### src/rtl/output_port_arbiter_pkg.sv
// Shared constants for the per-output-port arbiter: port indices, default size, FSM encoding.
package output_port_arbiter_pkg;

    localparam int N_PORTS_DEF = 5;

    localparam int PORT_LOCAL = 0;
    localparam int PORT_NORTH = 1;
    localparam int PORT_EAST  = 2;
    localparam int PORT_SOUTH = 3;
    localparam int PORT_WEST  = 4;

    typedef enum logic {
        ST_IDLE   = 1'b0,
        ST_LOCKED = 1'b1
    } arb_state_e;

    // Width of a port index; at least one bit so a single-port build still elaborates.
    function automatic int ptr_width(input int n);
        return (n > 1) ? $clog2(n) : 1;
    endfunction

endpackage

### src/rtl/output_port_arbiter_rr_arbiter.sv
// Combinational rotate-priority arbiter: first request at or above ptr wins, wrapping to port 0.
module rr_arbiter
    import output_port_arbiter_pkg::*;
#(
    parameter int N_PORTS = N_PORTS_DEF,
    parameter int PTR_W   = ptr_width(N_PORTS)
) (
    input  logic [N_PORTS-1:0] req,
    input  logic [PTR_W-1:0]   ptr,
    output logic [N_PORTS-1:0] gnt,
    output logic               any
);

    logic [PTR_W-1:0] idx;

    always_comb begin
        gnt = '0;
        any = 1'b0;
        idx = ptr;
        for (int k = 0; k < N_PORTS; k++) begin
            if (!any && req[idx]) begin
                gnt[idx] = 1'b1;
                any      = 1'b1;
            end
            idx = (idx == PTR_W'(N_PORTS - 1)) ? '0 : idx + 1'b1;
        end
    end

endmodule

### src/rtl/output_port_arbiter.sv
// Wormhole output-port arbiter: locks the port to one input until its tail flit transfers,
// then hands priority to the next port in round-robin order.
module output_port_arbiter
    import output_port_arbiter_pkg::*;
#(
    parameter int N_PORTS = N_PORTS_DEF
) (
    input  logic               clk,
    input  logic               rst,
    input  logic [N_PORTS-1:0] req,
    input  logic [N_PORTS-1:0] tail,
    input  logic               ready_in,
    output logic [N_PORTS-1:0] grant,
    output logic [N_PORTS-1:0] ack,
    output logic               buf_enable,
    output logic               busy
);

    localparam int PTR_W = ptr_width(N_PORTS);

    arb_state_e         state_q, state_d;
    logic [N_PORTS-1:0] grant_q, grant_d;
    logic [PTR_W-1:0]   ptr_q,   ptr_d;

    logic [N_PORTS-1:0] rr_gnt;
    logic               rr_any;
    logic [PTR_W-1:0]   owner_idx;
    logic               tail_xfer;

    rr_arbiter #(
        .N_PORTS (N_PORTS),
        .PTR_W   (PTR_W)
    ) u_rr (
        .req (req),
        .ptr (ptr_q),
        .gnt (rr_gnt),
        .any (rr_any)
    );

    // grant_q is all-zero outside LOCKED, so it alone qualifies the pop; reset suppresses it.
    always_comb begin
        ack = '0;
        if (rst) begin
            ack = grant_q & req & {N_PORTS{ready_in}};
        end
    end

    assign buf_enable = |ack;
    assign tail_xfer  = |(ack & tail);
    assign grant      = grant_q;
    assign busy       = (state_q == ST_LOCKED);

    always_comb begin
        owner_idx = '0;
        for (int i = 0; i < N_PORTS; i++) begin
            if (grant_q[i]) begin
                owner_idx = PTR_W'(i);
            end
        end
    end

    always_comb begin
        state_d = state_q;
        grant_d = grant_q;
        ptr_d   = ptr_q;
        case (state_q)
            ST_IDLE: begin
                if (rr_any) begin
                    state_d = ST_LOCKED;
                    grant_d = rr_gnt;
                end else begin
                    grant_d = '0;
                end
            end
            ST_LOCKED: begin
                // Priority moves past the owner only once its whole packet has left.
                if (tail_xfer) begin
                    state_d = ST_IDLE;
                    grant_d = '0;
                    ptr_d   = (owner_idx == PTR_W'(N_PORTS - 1)) ? '0 : owner_idx + 1'b1;
                end
            end
            default: begin
                state_d = ST_IDLE;
                grant_d = '0;
            end
        endcase
    end

    always_ff @(posedge clk) begin
        if (!rst) begin
            state_q <= ST_IDLE;
            grant_q <= '0;
            ptr_q   <= '0;
        end else begin
            state_q <= state_d;
            grant_q <= grant_d;
            ptr_q   <= ptr_d;
        end
    end

endmodule

### config.mk
export PLATFORM = asap7
export DESIGN_NAME = output_port_arbiter
export DESIGN_NICKNAME = d
export VERILOG_FILES = /design/src/rtl/output_port_arbiter_pkg.sv /design/src/rtl/output_port_arbiter_rr_arbiter.sv /design/src/rtl/output_port_arbiter.sv
export SDC_FILE = /design/constraint.sdc
export NUM_CORES = 1
export LEC_CHECK = 0
export BUFFER_PORTS_ARGS = -buffer_cell BUFx4_ASAP7_75t_R
export CORE_AREA = 1 1 8.1 6.2
export CORNER = WC
export CTS_BUF_LIST = BUFx4_ASAP7_75t_R BUFx8_ASAP7_75t_R
export DETAILED_ROUTE_END_ITERATION = 16
export DIE_AREA = 0 0 9.1 7.2
export HOLD_SLACK_MARGIN = 8.0
export PLACE_DENSITY = 0.85
export SKIP_LAST_GASP = 1
export SYNTH_ARGS = -nofsm -noshare
export SYNTH_HDL_FRONTEND = slang
export SYNTH_SLANG_ARGS = --single-unit
### constraint.sdc
# times in ps, capacitances in fF
create_clock -name clk -period 805 [get_ports clk]
set_input_delay 80.5 -clock clk [delete_from_list [all_inputs] [get_ports clk]]
set_output_delay 80.5 -clock clk [all_outputs]
set_load 5 [all_outputs]
; ---- After elaboration in Yosys (flattened, before gate mapping)
; Cells that the tools add are included.
; Widths: inputs -> output; s select.
[word_totals]
ff_bits = 9
input_bits = 13
[op_classes]
n_bitwise = 8
eq_ne = 6
magnitude_cmp = 10
addsub = 5
n_mux = 46
n_reduce_logical = 16
[ops]
columns = op, n
row1 = $mux 5, 8
row2 = $mux 3, 8
row3 = $lt 3x4->1 const B, 5
row4 = $or 5x5->5, 4
row5 = $mux 1, 18
row6 = $add 3x1->3 const B, 5
row7 = $and 5x5->5, 3
row8 = $bmux 1 s3, 5
row9 = $demux 1 s3, 5
row10 = $eq 3x3->1 const B, 5
row11 = $ge 3x1->1 const B, 5
row12 = $pmux 5 s2, 1
row13 = $reduce_or 5->1, 2
row14 = $logic_and 1x1->1, 9
row15 = $logic_not 1->1, 4
row16 = $ne 2x1->1 const B, 1
row17 = $pmux 1 s2, 1
row18 = $reduce_and 2->1, 1
row19 = $not 1->1, 1

; ---- Depth between registers and ports, before layout
; Gate-level depths: netlist of run 1.
[logic_depth]
word_depth = 17
ltp_mapped = 9
mapped_depth_nobuf = 7

; ---- Hierarchy
; From an unflattened synthesis of run 1, not the netlist that was laid out.
[hier_totals]
hier_cells = 173
area_unflattened_um2 = 18.823
[modules_own_cells]
columns = module, cells_each, instances, seq_area_each_um2, area_each_um2
row1 = rr_arbiter, 98, 1, 0.000, 10.658
row2 = output_port_arbiter, 75, 1, 2.624, 8.165

; ---- Worst setup path after synthesis of run 1
; OpenSTA, ideal clock, no wires.
[synth_timing]
kind = flip-flop to flip-flop
startpoint = register grant_q[4], in the netlist grant[4]
endpoint = register grant_q[3], in the netlist grant[3]
path_stages_with_launch = 10
path_buffers = 2
path_slack_ps = 339.2
t_arrival_ps = 437.0
required_ps = 776.2
path_cell_list = DFFHQNx1 > INVx2 > AND4x1 > BUFx3 > AO222x2 > OR3x1 > BUFx6f > NOR2x1 > OA21x2 > OA31x2
[synth_between]
elab_chain_len = 6
[synth_lines]
columns = item, line_no
row1 = start: declaration, output_port_arbiter.sv:22  ; logic [N_PORTS-1:0] grant_q, grant_d;
row2 = start signal: assignment, output_port_arbiter.sv:97  ; grant_q <= grant_d;
row3 = $and 5x5->5 (2 in series), output_port_arbiter.sv:44  ; ack = grant_q & req & {N_PORTS{ready_in}};
row4 = $mux 5, output_port_arbiter.sv:43  ; if (rst) begin
row5 = named net ack[4], output_port_arbiter.sv:14  ; output logic [N_PORTS-1:0] ack,
row6 = $and 5x5->5, output_port_arbiter.sv:49  ; assign tail_xfer = |(ack & tail);
row7 = $reduce_or 5->1, output_port_arbiter.sv:49
row8 = $ne 2x1->1 (no line), --
; The timed path passes the listed nets, and every way through them passes these cells.
; A chain may end at the register's enable or synchronous reset.

; ---- Worst setup path after layout of run 1
[layout_timing]
startpoint = register ptr_q[2]
endpoint = register grant_q[2], in the netlist grant[2]
[layout_between]
elab_chain_len = 17
[layout_lines]
columns = item, line_no
row1 = start: declaration, output_port_arbiter.sv:23  ; logic [PTR_W-1:0] ptr_q, ptr_d;
row2 = start signal: assignment, output_port_arbiter.sv:98  ; ptr_q <= ptr_d;
row3 = "parallel branches: the longest is 15 deep, another holds $lt 3x4->1", --
row4 = $mux 5 *, output_port_arbiter.sv:68  ; if (rr_any) begin
row5 = $pmux 5 s2 *, output_port_arbiter.sv:66  ; case (state_q)
; Every way passes the cells marked *. The select of a mux whose other input is x is not followed.

==> results.txt, run 1 <==
- The flow ran to the end, and the final reports show no timing, DRC or antenna violations.
* Max-slew violation count: 0
* Total power divided by cell area: 1676 nW/um^2
- Cell count after synthesis: 169
* Core box area: 34.38 sq um
- Utilization after layout: 0.6073
* Final worst hold slack: 67.69 ps
- Of the post-synthesis cell area, the dominant cell type holds 0.1408.
* Leakage Power: 314.3 nW
* Post-synth design cell area: 18.63 sq um
* Asr flop ratio synth: 0
* Clock sink count: 9
* M4 Routed Length: 57 um
* Crit Path Class: reg2reg
* Largest area contributor in the synthesized netlist: DFFHQNx1_ASAP7_75t_R
- The clock period could shrink to 547.1 ps.
- The worst setup path is launched from a register.
- Worst setup slack for register-to-register paths: 258 ps
* Final setup violation count: 0
- FMAX: 1.828 GHz
- CTS H-Tree Depth: 1
- Max Fanout on Critical Path: 15
- Instance area at placement: 20.47 sq um
- For the worst-skew pair, the clock arrives at the later sink with an insertion delay of 69 ps.
* End point of the most critical hold path: ptr_q[2]$_SDFFE_PN0P_
* Row count: 18
* Crit end category: register
* Die W: 9.100 um
- Post-cts resize count: 0
- Buffer type at the clock tree root: BUFx4_ASAP7_75t_R
- After clock tree synthesis, the clock-pin slew on the worst setup and hold paths is 25 ps.
- Iteration-0 DRC count of the detailed router: 68
- Via count of the first global-routing pass: 1,518
- Slew of the pin with the lowest slew margin: 212.9 ps
- Dividing the synthesized area by the synthesized cell count gives 0.1103 sq um.
- Final number of hold-violating endpoints: 0
* Final wirelength: 458 um
- In this run the most critical hold path is launched from rst.
- At the end of the flow, the number of nets in the layout was 195.
* HPWL reported at the end of detailed placement: 361.9 um
- Overall power consumption: 0.03498 mW
- Setup repair after global routing left no endpoint under its margin.
- Area delta synth->final: 12.05%
* Vias post-DR: 1,689
* GR Overflow Total: 0
- After clock tree synthesis, the setup repair step added 0 buffers.
- DRC violations left: 0
- Main synth FF type: DFFHQNx1_ASAP7_75t_R
- Final TNS setup: 0 ps
* Depth of the most critical reg-to-reg path: 7
- Worst Setup SP: ptr_q[2]$_SDFFE_PN0P_
- Commonest cells in the netlist: 22 x AND2x2_ASAP7_75t_R, 19 x AND3x1_ASAP7_75t_R, 16 x OA21x2_ASAP7_75t_R
- Minimum setup slack after placement: 265.3 ps
- In this run the critical register-to-register path is launched from ptr_q[2]$_SDFFE_PN0P_.
* Part of the Yosys area used for sequential elements: 0.1408
- Data arrival time of the critical path: 598 ps
- Counting instances, the worst hold path has a depth of 2.
- The congestion estimate from routability-driven global placement came to 0.5408.
* Endpoint of the most critical register-to-register path: grant[2]$_SDFFE_PN0P_
- For this configuration, the core starts out at a cell density of 0.5420.
* Class of the tightest hold or removal check: in2reg
- Yosys Warn Count: 1
- Across every metal layer, demand over resource in global routing totals 0.08877.
- Seq cells post-synth: 9
- In this run the count of I/O pins placed on the die edge is 25.
* Total nets after synthesis: 182
- Number of distinct standard cells referenced by the synthesized netlist: 37
- After detailed routing, the wire length on M2 is 168 um.
- Of the available clock period, the critical path in the final layout requires 0.6797.
- No sink is reached through more buffers than the 2 on the longest clock path.
* Non-filler cells, final: 217
* Total inserted antenna cells: 0
- Number of search-and-repair iterations in the first detailed-routing pass: 4
* Avg WL per Cell: 2.111 um
- STA puts the critical path data required time at 856 ps.
- The floorplan step set the die height to 7.200 um.
- Crit path setup slack, layout: 257.9 ps
* Worst supply voltage drop on vdd: 738.3 uV
- Hold-fix buffers, CTS: 0
- Entering global routing, the biggest net connects 21 pins.
- Headroom to the max-slew limit came out at 0.3346.
- The detail route stage leaves a number of antenna-violating nets equal to 0.
* Global-route wire length before repair: 711 um
- Max Clock Skew: 3.612 ps
* Detailed-routed wire length on M3: 207 um
- Counting tap cells, the placed design contains a total of 213 instances.
- Number of CTS-inserted buffers: 3
- By area the synthesized netlist is led by DFFHQNx1_ASAP7_75t_R 14%, AND2x2_ASAP7_75t_R 10%, AND3x1_ASAP7_75t_R 8.9%.
- CTS tree: done
* Number of vias per cell after detailed routing: 7.783
- Max-capacitance violation count: 0
- Of the cells placed in the final design, the portion with a size suffix greater than 1 is 0.4862.
- Most common cell in the netlist: AND2x2_ASAP7_75t_R
* Count of input and output buffers: 24
- Die area: 65.52 sq um
* Design area: 20.88 sq um
==> state kept, by name, indices dropped and copies added, names as in the netlist <==
register	flops
busy	1
grant	5
ptr_q	3
==> worst max-delay path, stage by stage, from the launching register on <==
cell and delay [ps]:
DFFHQNx1_ASAP7_75t_R 149, INVx1_ASAP7_75t_R 87, AND2x2_ASAP7_75t_R 64, AOI211x1_ASAP7_75t_R 34, AO21x2_ASAP7_75t_R 56, AND3x4_ASAP7_75t_R 53
AND3x1_ASAP7_75t_R 41, OA31x2_ASAP7_75t_R 42
==> cell families after synthesis <==
| group | Yosys count | share of synthesized area |
|---|---|---|
| AOI/OAI and AO/OA | 45 | 0.2950 |
| xor gates and xnor gates | 1 | 0.009390 |
| buffers and inverters | 29 | 0.1260 |
| DFF | 9 | 0.1408 |
| and+or+nand+nor | 85 | 0.4288 |
==> layer usage <==
metal  vias up  GRT usage  share of wire
M3         150     0.1651           0.45
M7           -          0              0
M6           0          0              0
M1         639          -              -
M4          28    0.02796           0.12
M2         872     0.2181           0.37
M5           0    0.02177          0.052
==> power by group <==
| part | total (mW) | internal [mW] | leakage [nW] | switching (mW) |
|---|---|---|---|---|
| Sequential | 0.0116 | 0.0109 | 23.6 | 0.000704 |
| Combinational | 0.0122 | 0.00587 | 284 | 0.00601 |
| Clock | 0.0112 | 0.00693 | 6.60 | 0.00426 |
==> cells in the final DEF, fill, tap and decap left out, types with 2 or more instances in the layout <==
cell type / count
AND4x1_ASAP7_75t_R: 12
AO32x1_ASAP7_75t_R: 2
NOR2x1_ASAP7_75t_R: 7
OA211x2_ASAP7_75t_R: 2
BUFx4_ASAP7_75t_R: 28
OR4x1_ASAP7_75t_R: 6
AOI22x1_ASAP7_75t_R: 2
OA21x2_ASAP7_75t_R: 16
OAI21x1_ASAP7_75t_R: 4
NAND2x1_ASAP7_75t_R: 4
DFFHQNx1_ASAP7_75t_R: 9
AND5x1_ASAP7_75t_R: 2
AND2x4_ASAP7_75t_R: 2
OA31x2_ASAP7_75t_R: 2
INVx2_ASAP7_75t_R: 6
AND3x1_ASAP7_75t_R: 19
AO221x1_ASAP7_75t_R: 2
INVx1_ASAP7_75t_R: 6
AND2x2_ASAP7_75t_R: 22
AO21x1_ASAP7_75t_R: 6
OR2x2_ASAP7_75t_R: 2
OR3x1_ASAP7_75t_R: 8
==> layout make-up <==
type	count	area [sq um]
sequential	9	2.624
timing repair buffer	24	2.449
multi-input combinational	131	13.66
fill	207	13.50
clock buffer	4	0.4082
tap	36	1.050
inverter	13	0.6853
==> worst max-delay path by stage <==
stage                       endpoint  slack, ps  cells past startpoint
6_report       grant[2]$_SDFFE_PN0P_        258                      7
5_1_grt        grant[2]$_SDFFE_PN0P_        246                      7
4_1_cts        grant[2]$_SDFFE_PN0P_        266                      7
3_5_place_dp   grant[2]$_SDFFE_PN0P_        265                      7
3_3_place_gp   grant[3]$_SDFFE_PN0P_        271                      7
2_1_floorplan  grant[3]$_SDFFE_PN0P_        339                      9
(Power assumes the default switching activity.)
==> run 2: changes to the inputs <==
ABC_AREA = 1   (was not set)
CORE_AREA = 1 1 9.1 6.9   (was 1 1 8.1 6.2)
DIE_AREA = 0 0 10.1 7.9   (was 0 0 9.1 7.2)
PLACE_DENSITY = 0.83   (was 0.85)
clock period = 560 ps   (was 805 ps; I/O delays follow)
==> results.txt, run 2 <==
- Outcome: complete, no violations (unchanged)
- Most frequent standard cell in the layout excluding fill and tap cells: NAND2x1_ASAP7_75t_R (was BUFx4_ASAP7_75t_R)
- The class of the tightest hold or removal check was in2reg (unchanged).
* Worst setup slack for register-to-register paths: 36 ps (was 258 ps)
- Highest-count cells in the layout ignoring fill and taps: 32 x NAND2x1_ASAP7_75t_R, 29 x AOI21x1_ASAP7_75t_R, 28 x BUFx4_ASAP7_75t_R (was 28 x BUFx4_ASAP7_75t_R, 22 x AND2x2_ASAP7_75t_R, 19 x AND3x1_ASAP7_75t_R)
* Post-synth top area share: 0.1400 (was 0.1408)
- The clock-pin slew on the worst setup and hold paths is 21 ps (was 25 ps).
* Required time worst endpoint: 609 ps (was 856 ps)
- The multi-input gate area in the final layout came to 18.30 sq um (was 13.66 sq um).
* Global-route wire length before repair: 822 um (was 711 um)
- Total power divided by cell area: 2170 nW/um^2 (was 1676 nW/um^2)
- Max-slew violation count: 0 (unchanged)
- Hold Path Origin: rst (unchanged)
- The M3 routed wirelength was 208 um (was 207 um).
- The reported max-cap violation count came to 0 (unchanged).
- Count of buffers added by post-CTS timing repair for setup: 0 (unchanged)
* Switching share of total power: 0.3868 (was 0.3135)
- Main synth FF type: DFFHQNx1_ASAP7_75t_R (unchanged)
* Depth of the most critical reg-to-reg path: 11 (was 7)
- Number of distinct standard cells referenced by the synthesized netlist: 33 (was 37)
* Number of buffers on the longest clock path: 2 (unchanged)
* Number of CTS-inserted buffers: 3 (unchanged)
* Post-synth design cell area: 24.16 sq um (was 18.63 sq um)
- The post-detailed-route wirelength per cell came to 1.755 um (was 2.111 um).
- The antenna diode count was 0 (unchanged).
* Post-route antenna net violation count: 0 (unchanged)
* Vias post-DR: 1,868 (was 1,689)
* Share of power burned in the clock network: 0.262 (was 0.320)
* Post-cts resize count: 0 (unchanged)
* GRT Resource Usage Total: 0.08208 (was 0.08877)
* Clock sink count: 9 (unchanged)
* Commonest cells in the netlist: 32 x NAND2x1_ASAP7_75t_R, 29 x AOI21x1_ASAP7_75t_R, 27 x OAI21x1_ASAP7_75t_R (was 22 x AND2x2_ASAP7_75t_R, 19 x AND3x1_ASAP7_75t_R, 16 x OA21x2_ASAP7_75t_R)
- Iteration-0 DRC count of the detailed router: 63 (was 68)
- The destination of the worst hold path is ptr_q[2]$_SDFFE_PN0P_ (unchanged).
- The launch instance of the worst register-to-register path was ptr_q[1]$_SDFFE_PN0P_ (was ptr_q[2]$_SDFFE_PN0P_).
* Worst supply voltage drop on vdd: 933.5 uV (was 738.3 uV)
- The cell area after placement is 26.59 sq um (was 20.47 sq um).
- Avg Inst Size Synth: 0.1108 sq um (was 0.1103 sq um)
* Part of the Yosys area used for sequential elements: 0.1086 (was 0.1408)
* Number of search-and-repair iterations in the first detailed-routing pass: 3 (was 4)
- Net switching power: 0.02266 mW (was 0.01097 mW)
- Final number of hold-violating endpoints: 0 (unchanged)
* Number of flip-flops under the largest register name: 5 (unchanged)
* Int Pwr: 0.03556 mW (was 0.02370 mW)
- Initial Util: 0.5296 (was 0.5420)
- Most common cell in the netlist: NAND2x1_ASAP7_75t_R (was AND2x2_ASAP7_75t_R)
* Hold Path Cell Cnt: 3 (was 2)
* Clock network latency to the later pin of the worst-skew pair: 68 ps (was 69 ps)
* Share of the clock period used by the worst path: 0.9358 (was 0.6797)
* Fraction of layout instances using a drive strength above 1: 0.2627 (was 0.4862)
* Core box area: 45.62 sq um (was 34.38 sq um)
* Tightest slew margin relative to the limit: 0.5006 (was 0.3346)
- Area delta synth->final: 11.77% (was 12.05%)
* Max Fanout on Critical Path: 13 (was 15)
* Leakage Power: 371.6 nW (was 314.3 nW)
* Yosys Warn Count: 1 (unchanged)
* Net count of the finished layout: 250 (was 195)
* Design area: 27.00 sq um (was 20.88 sq um)
- Die W: 10.10 um (was 9.100 um)
* Count of input and output buffers: 24 (unchanged)
- The number of nets produced by synthesis was 231 (was 182).
- Top area cells in the synthesized netlist: AOI21x1_ASAP7_75t_R 14%, OAI21x1_ASAP7_75t_R 13%, NAND2x1_ASAP7_75t_R 12% (was DFFHQNx1_ASAP7_75t_R 14%, AND2x2_ASAP7_75t_R 10%, AND3x1_ASAP7_75t_R 8.9%)
- The end of the worst register-to-register path is busy$_SDFF_PN0_ (was grant[2]$_SDFFE_PN0P_).
* Count of boundary I/O pins: 25 (unchanged)
- Row count: 21 (was 18)
- The wire length on M4 is 51 um (was 57 um).
- Sequential group share of total power: 0.289 (was 0.332)
- Crit end category: register (unchanged)
- Final setup violation count: 0 (unchanged)
* Length of routed wiring on M2: 207 um (was 168 um)
- Die area: 79.79 sq um (was 65.52 sq um)
- Crit start category: register (unchanged)
* Final wirelength: 488 um (was 458 um)
- The routed via count divided by cell count is 6.719 (was 7.783).
* Final weighted congestion of routability-driven global placement: 0.5691 (was 0.5408)
- The arrival time at the worst endpoint came to 573 ps (was 598 ps).
- RSZ-0062 raised after global routing: false (unchanged)
* Via count of the first global-routing pass: 1,718 (was 1,518)
- Seq cells post-synth: 9 (unchanged)
* CTS H-Tree Depth: 1 (unchanged)
- Asr flop ratio synth: 0 (unchanged)
- The maximum number of pins on one net before global-route repair is 15 (was 21).
- Fill cell instance count of the final layout: 257 (was 207)
* Area occupied by registers: 2.624 sq um (unchanged)
- The cell type with the largest total area after synthesis is AOI21x1_ASAP7_75t_R (was DFFHQNx1_ASAP7_75t_R).
- Utilization after layout: 0.5919 (was 0.6073)
- HPWL reported at the end of detailed placement: 425.4 um (was 361.9 um)
- The minimum clock period is 524.1 ps (was 547.1 ps).
- The die outline height is 7.900 um (was 7.200 um).
- Crit Path Class: reg2reg (unchanged)
* Final TNS setup: 0 ps (unchanged)
- Hold-fix buffers, CTS: 0 (unchanged)
* Cell count after synthesis: 218 (was 169)
- The aggregate global routing overflow is 0 (unchanged).
* Proportion of power drawn by combinational gates: 0.450 (was 0.348)
- The DRC violation count after routing came to 0 (unchanged).
- The TritonCTS clock tree was done (unchanged).
- Slew of the pin with the lowest slew margin: 159.8 ps (was 212.9 ps)
- Max Clock Skew: 2.615 ps (was 3.612 ps)
- Buffer type at the clock tree root: BUFx4_ASAP7_75t_R (unchanged)
* Worst Setup SP: ptr_q[1]$_SDFFE_PN0P_ (was ptr_q[2]$_SDFFE_PN0P_)
- FMAX: 1.908 GHz (was 1.828 GHz)
[run 2: cell types whose count changed after synthesis, sizes merged, moves of 5 or more]
cell / previous run / this run
AND2: 24 / 8
OAI21: 4 / 27
OA21: 16 / 2
NOR2: 7 / 24
OR3: 8 / 2
AOI21: 1 / 29
AND4: 12 / 1
INV: 13 / 29
OR4: 6 / 1
NAND2: 4 / 34
AND3: 20 / 6
NAND3: 0 / 13
NOR3: 0 / 5
[run 2: logic make-up (layout without fill, tap and decap cells)]
kind of cell / Yosys count / count (layout) / synth area share
flip-flops: 9 / 9 / 0.1086
buffers and inverters: 44 / 62 / 0.1340
AND/OR/NAND/NOR: 96 / 96 / 0.4291
XOR/XNOR: 2 / 2 / 0.01328
AO/OA/AOI/OAI: 65 / 65 / 0.3042
adder cells (fa/ha/maj): 2 / 2 / 0.01086
[run 2: how the worst max path moves through the flow]
stage                       to
3_3_place_gp   busy$_SDFF_PN0_
4_1_cts        busy$_SDFF_PN0_
3_5_place_dp   busy$_SDFF_PN0_
2_1_floorplan  busy$_SDFF_PN0_
5_1_grt        busy$_SDFF_PN0_
6_report       busy$_SDFF_PN0_
[run 2: power by group through the flow]
| stage | sequential (mW) | combinational, mW | clock [mW] |
|---|---|---|---|
| global route | 0.0170 | 0.0276 | 0.0161 |
| finish | 0.0169 | 0.0263 | 0.0153 |
| detailed placement | 0.0174 | 0.0263 | 0 |
| CTS | 0.0169 | 0.0264 | 0.0153 |
| floorplan | 0.0167 | 0.0226 | 0 |
| global placement | 0.0174 | 0.0261 | 0 |
[run 2: cell type report]
class | count | share of cell area
multi-input combinational | 165 | 0.6776
sequential | 9 | 0.09719
inverter | 29 | 0.05454
clock buffer | 4 | 0.01512
tap | 42 | 0.04536
timing repair buffer | 29 | 0.1102
[run 2: through the flow]
| stage | hold WS, ps | setup slack (ps) | cells | power (mW) |
|---|---|---|---|---|
| finish | 45.95 | 35.93 | 278 | 0.05860 |
| global route | 45.57 | 16.84 | 278 | 0.06060 |
| CTS | 45.54 | 39.74 | 278 | 0.05855 |
| detailed placement | 115.1 | 34.64 | 274 | 0.04368 |
| global placement | 115.9 | 38.85 | 274 | 0.04343 |
| floorplan | 72.78 | 75.35 | 218 | 0.03933 |
[run 2: critical path: stages, from the launching register on]
cell and delay [ps]:
DFFHQNx1_ASAP7_75t_R 103, BUFx3_ASAP7_75t_R 69, AOI21x1_ASAP7_75t_R 52, NOR2x1_ASAP7_75t_R 30, NOR2x1_ASAP7_75t_R 23, OAI21x1_ASAP7_75t_R 19, NAND3x1_ASAP7_75t_R 36, NOR2x2_ASAP7_75t_R 49
NAND2x2_ASAP7_75t_R 52, INVx1_ASAP7_75t_R 21, AND3x2_ASAP7_75t_R 32, NOR2x2_ASAP7_75t_R 15
[run 2: layer usage]
metal | track usage | part of all wire | vias up
M7 | 0 | 0 | -
M6 | 0 | 0 | 0
M5 | 0.02250 | 0.041 | 0
M4 | 0.01758 | 0.10 | 23
M3 | 0.1371 | 0.43 | 111
M2 | 0.2232 | 0.42 | 988
M1 | - | - | 746
==> run 3: changes to the inputs <==
CORE_AREA = 1 1 8.3 8.5   (was 1 1 9.1 6.9)
DIE_AREA = 0 0 9.3 9.5   (was 0 0 10.1 7.9)
PLACE_DENSITY = 0.73   (was 0.83)
SYNTH_HIERARCHICAL = 1   (was not set)
SYNTH_MINIMUM_KEEP_SIZE = 0   (was not set)
==> results.txt, run 3 <==
* FMAX: 1.826 GHz (was 1.908 GHz)
- Final weighted congestion of routability-driven global placement: 0.5629 (was 0.5691)
* Most frequent standard cell in the layout excluding fill and tap cells: INVx1_ASAP7_75t_R (was NAND2x1_ASAP7_75t_R)
- The post-synthesis sequential area ratio is 0.1119 (was 0.1086).
* Total nets after synthesis: 228 (was 231)
- The final design instance area without fill came to 30.18 sq um (was 27.00 sq um).
- Via count of the first global-routing pass: 1,706 (was 1,718)
- Cell count after synthesis: 215 (was 218)
- Top area cells in the synthesized netlist: AOI21x1_ASAP7_75t_R 11%, DFFHQNx1_ASAP7_75t_R 11%, OAI21x1_ASAP7_75t_R 10% (was AOI21x1_ASAP7_75t_R 14%, OAI21x1_ASAP7_75t_R 13%, NAND2x1_ASAP7_75t_R 12%).
- The worst-margin pin slew was 191.3 ps (was 159.8 ps).
- Max-capacitance violation count: 0 (unchanged)
* Number of buffers on the longest clock path: 2 (unchanged)
- Count of boundary I/O pins: 25 (unchanged)
- The class of the tightest hold or removal check is in2reg (unchanged).
- Die area: 88.35 sq um (was 79.79 sq um)
- Largest area contributor in the synthesized netlist: AOI21x1_ASAP7_75t_R (unchanged)
* M4 Routed Length: 34 um (was 51 um)
* Net count of the finished layout: 285 (was 250)
- The number of input and output port buffers inserted came to 24 (unchanged).
- The cell at the root of the clock tree is BUFx4_ASAP7_75t_R (unchanged).
* CTS tree: done (unchanged)
* Avg Inst Size Synth: 0.1090 sq um (was 0.1108 sq um)
- Total power divided by cell area: 1883 nW/um^2 (was 2170 nW/um^2)
- Number of vias per cell after detailed routing: 5.797 (was 6.719)
* HPWL reported at the end of detailed placement: 401.5 um (was 425.4 um)
- Instance area at placement: 28.69 sq um (was 26.59 sq um)
- Highest-count cells in the layout ignoring fill and taps: 31 x INVx1_ASAP7_75t_R, 28 x BUFx4_ASAP7_75t_R, 23 x NOR2x1_ASAP7_75t_R, 23 x AOI21x1_ASAP7_75t_R, 20 x OAI21x1_ASAP7_75t_R (was 32 x NAND2x1_ASAP7_75t_R, 29 x AOI21x1_ASAP7_75t_R, 28 x BUFx4_ASAP7_75t_R).
- Outcome: complete, no violations (unchanged)
- The count of H-tree levels built during CTS came to 1 (unchanged).
- Detailed-routed wire length on M3: 227 um (was 208 um)
- Number of CTS-inserted buffers: 3 (unchanged)
- The number of setup violations in the final report was 0 (unchanged).
- Max Fanout on Critical Path: 5 (was 13)
- The DRC violation count after routing is 0 (unchanged).
* GR Overflow Total: 0 (unchanged)
* Total inserted antenna cells: 0 (unchanged)
- Iteration-0 DRC count of the detailed router: 22 (was 63)
* Most common cell in the netlist: INVx1_ASAP7_75t_R (was NAND2x1_ASAP7_75t_R)
* Crit Path Class: reg2reg (unchanged)
- The post-route antenna net violation count came to 0 (unchanged).
- Core box area: 52.75 sq um (was 45.62 sq um)
- Number of search-and-repair iterations in the first detailed-routing pass: 2 (was 3)
- Overall power consumption: 0.05682 mW (was 0.05860 mW)
- The area share of the largest cell type after synthesis was 0.1144 (was 0.1400).
- The share of layout cells above drive strength 1 came to 0.4059 (was 0.2627).
- The total count of hold-check failures in the final report came to 0 (unchanged).
* Die boundary height: 9.500 um (was 7.900 um)
- Row count: 27 (was 21)
* Avg WL per Cell: 1.443 um (was 1.755 um)
* Worst supply voltage drop on vdd: 578.5 uV (was 933.5 uV)
- The M2 wire length was 194 um (was 207 um).
* Clock network latency to the later pin of the worst-skew pair: 67 ps (was 68 ps)
- The static leakage power is 441.3 nW (was 371.6 nW).
- Vias post-DR: 1,884 (was 1,868)
- The final-layout fill cell count is 296 (was 257).
- The final period utilization is 0.9777 (was 0.9358).
* Max-slew violation count: 0 (unchanged)
- The required time of the critical path came to 605 ps (was 609 ps).
- The multi-input gate area in the final layout came to 18.20 sq um (was 18.30 sq um).
- The async set-reset flop share out of synthesis is 0 (unchanged).
* Post-synth design cell area: 23.45 sq um (was 24.16 sq um)
- Area delta synth->final: 28.73% (was 11.77%)
- Pin count of the biggest net entering global routing: 14 (was 15)
- The minimum clock period was 547.5 ps (was 524.1 ps).
- Global-route wire length before repair: 771 um (was 822 um)
- Main synth FF type: DFFHQNx1_ASAP7_75t_R (unchanged)
- The number of flip-flops under the largest register name is 5 (unchanged).
* Data arrival time of the critical path: 592 ps (was 573 ps)
* Final wirelength: 469 um (was 488 um)
* Die W: 9.300 um (was 10.10 um)
* Clock-pin slew on the worst setup and hold paths: 21 ps (about the same)
- Commonest cells in the netlist: 35 x INVx1_ASAP7_75t_R, 23 x AOI21x1_ASAP7_75t_R, 23 x NOR2x1_ASAP7_75t_R (was 32 x NAND2x1_ASAP7_75t_R, 29 x AOI21x1_ASAP7_75t_R, 27 x OAI21x1_ASAP7_75t_R).
- Crit end category: register (unchanged)
* Clock sink count: 9 (unchanged)
* Yosys Warn Count: 33 (was 1)
- The area used by sequential logic in the layout is 2.624 sq um (unchanged).
- The critical path startpoint category was a register (unchanged).
- Seq cells post-synth: 9 (unchanged)
- The final worst clock skew was 2.680 ps (was 2.615 ps).
* Initial Util: 0.4445 (was 0.5296)
- Number of distinct standard cells referenced by the synthesized netlist: 29 (was 33)
- The worst slew slack as a fraction of its limit came to 0.4021 (was 0.5006).
- RSZ-0062 raised after global routing: true (was false).
- GRT Resource Usage Total: 0.06799 (was 0.08208)
[run 3: cell count changes in the layout (fill, tap and decap cells not counted), sizes merged, moves of 2 or more]
cell and delta:
OAI21 -7, INV +15, OR3 +4, AO21 -4, AND2 +3, AOI21 -6, BUF +26, NAND2 -2
NOR2 +6, OA211 +2
[run 3: worst paths after layout]
kind / end / cells past startpoint / start / slack (ps)
worst max-delay path: grant[1]$_SDFFE_PN0P_ / 16 / ptr_q[1]$_SDFFE_PN0P_ / 12
worst min-delay path: ptr_q[2]$_SDFFE_PN0P_ / 3 / rst / 34
worst max register to register: grant[1]$_SDFFE_PN0P_ / 16 / ptr_q[1]$_SDFFE_PN0P_ / 12
worst min register to register: busy$_SDFF_PN0_ / 2 / busy$_SDFF_PN0_ / 112
[run 3: cell families (layout without fill, tap and decap cells)]
kind of cell	Yosys count	after routing	share of synthesized area
fa+ha+maj	1	1	0.005597
flops	9	9	0.1119
compound gates	51	51	0.2494
buf+inv	47	103	0.1169
xor+xnor	2	2	0.01368
simple gates	105	105	0.5025
[run 3: final cells by class]
type,count,area share
multi-input cells,159,0.6029
repair buffers,55,0.1686
flip-flops and latches,9,0.08696
inverters,43,0.07440
well taps,54,0.05217
clock buffers,4,0.01353
repair inverters,1,0.001449
[run 3: stage by stage]
stage	hold slack, ps	setup slack [ps]	setup TNS (ps)	instances	utilization
after floorplan	58.70	-3.318	-14.99	215	-
after global placement	106.7	-5.674	-20.02	312	0.5439
after detailed placement	106.8	-8.143	-31.16	312	0.5439
after CTS	33.74	0.5507	0	316	0.5531
after global routing	33.20	-10.66	-32.73	325	0.5721
final	33.87	12.50	0	325	0.5721
[run 3: worst max-delay path, cell delays in order (launching register included)]
cell and delay, ps:
DFFHQNx1_ASAP7_75t_R 84, INVx3_ASAP7_75t_R 30, BUFx6f_ASAP7_75t_R 34, BUFx4f_ASAP7_75t_R 29, NAND2x2_ASAP7_75t_R 24, OAI21x1_ASAP7_75t_R 32
AND2x2_ASAP7_75t_R 43, OAI21x1_ASAP7_75t_R 17, INVx1_ASAP7_75t_R 16, AOI21x1_ASAP7_75t_R 29, INVx3_ASAP7_75t_R 19, NOR2x2_ASAP7_75t_R 34
NAND3x1_ASAP7_75t_R 28, NAND2x2_ASAP7_75t_R 24, INVx2_ASAP7_75t_R 11, OR3x1_ASAP7_75t_R 48, AOI21x1_ASAP7_75t_R 19
[run 3: routing by layer]
layer	GRT usage	up-vias	share of wire
M1	-	798	-
M2	0.1536	989	0.41
M3	0.1388	80	0.48
M4	0.01837	17	0.072
M5	0.01618	0	0.026
M6	0	0	0
M7	0	-	0
[run 3: where the power goes]
group / switching [mW] / internal (mW)
combinational: 0.0146 / 0.0101
clock: 0.00529 / 0.00995
sequential: 0.000564 / 0.0159
[run 3: timing repair]
item | in CTS | in global routing
gates cloned | 0 | 1
setup buffers | 0 | 8
hold buffers | 0 | 0
gates resized for setup | 2 | 15
endpoints found under the setup margin | 5 | 5
pin swaps | 2 | 11
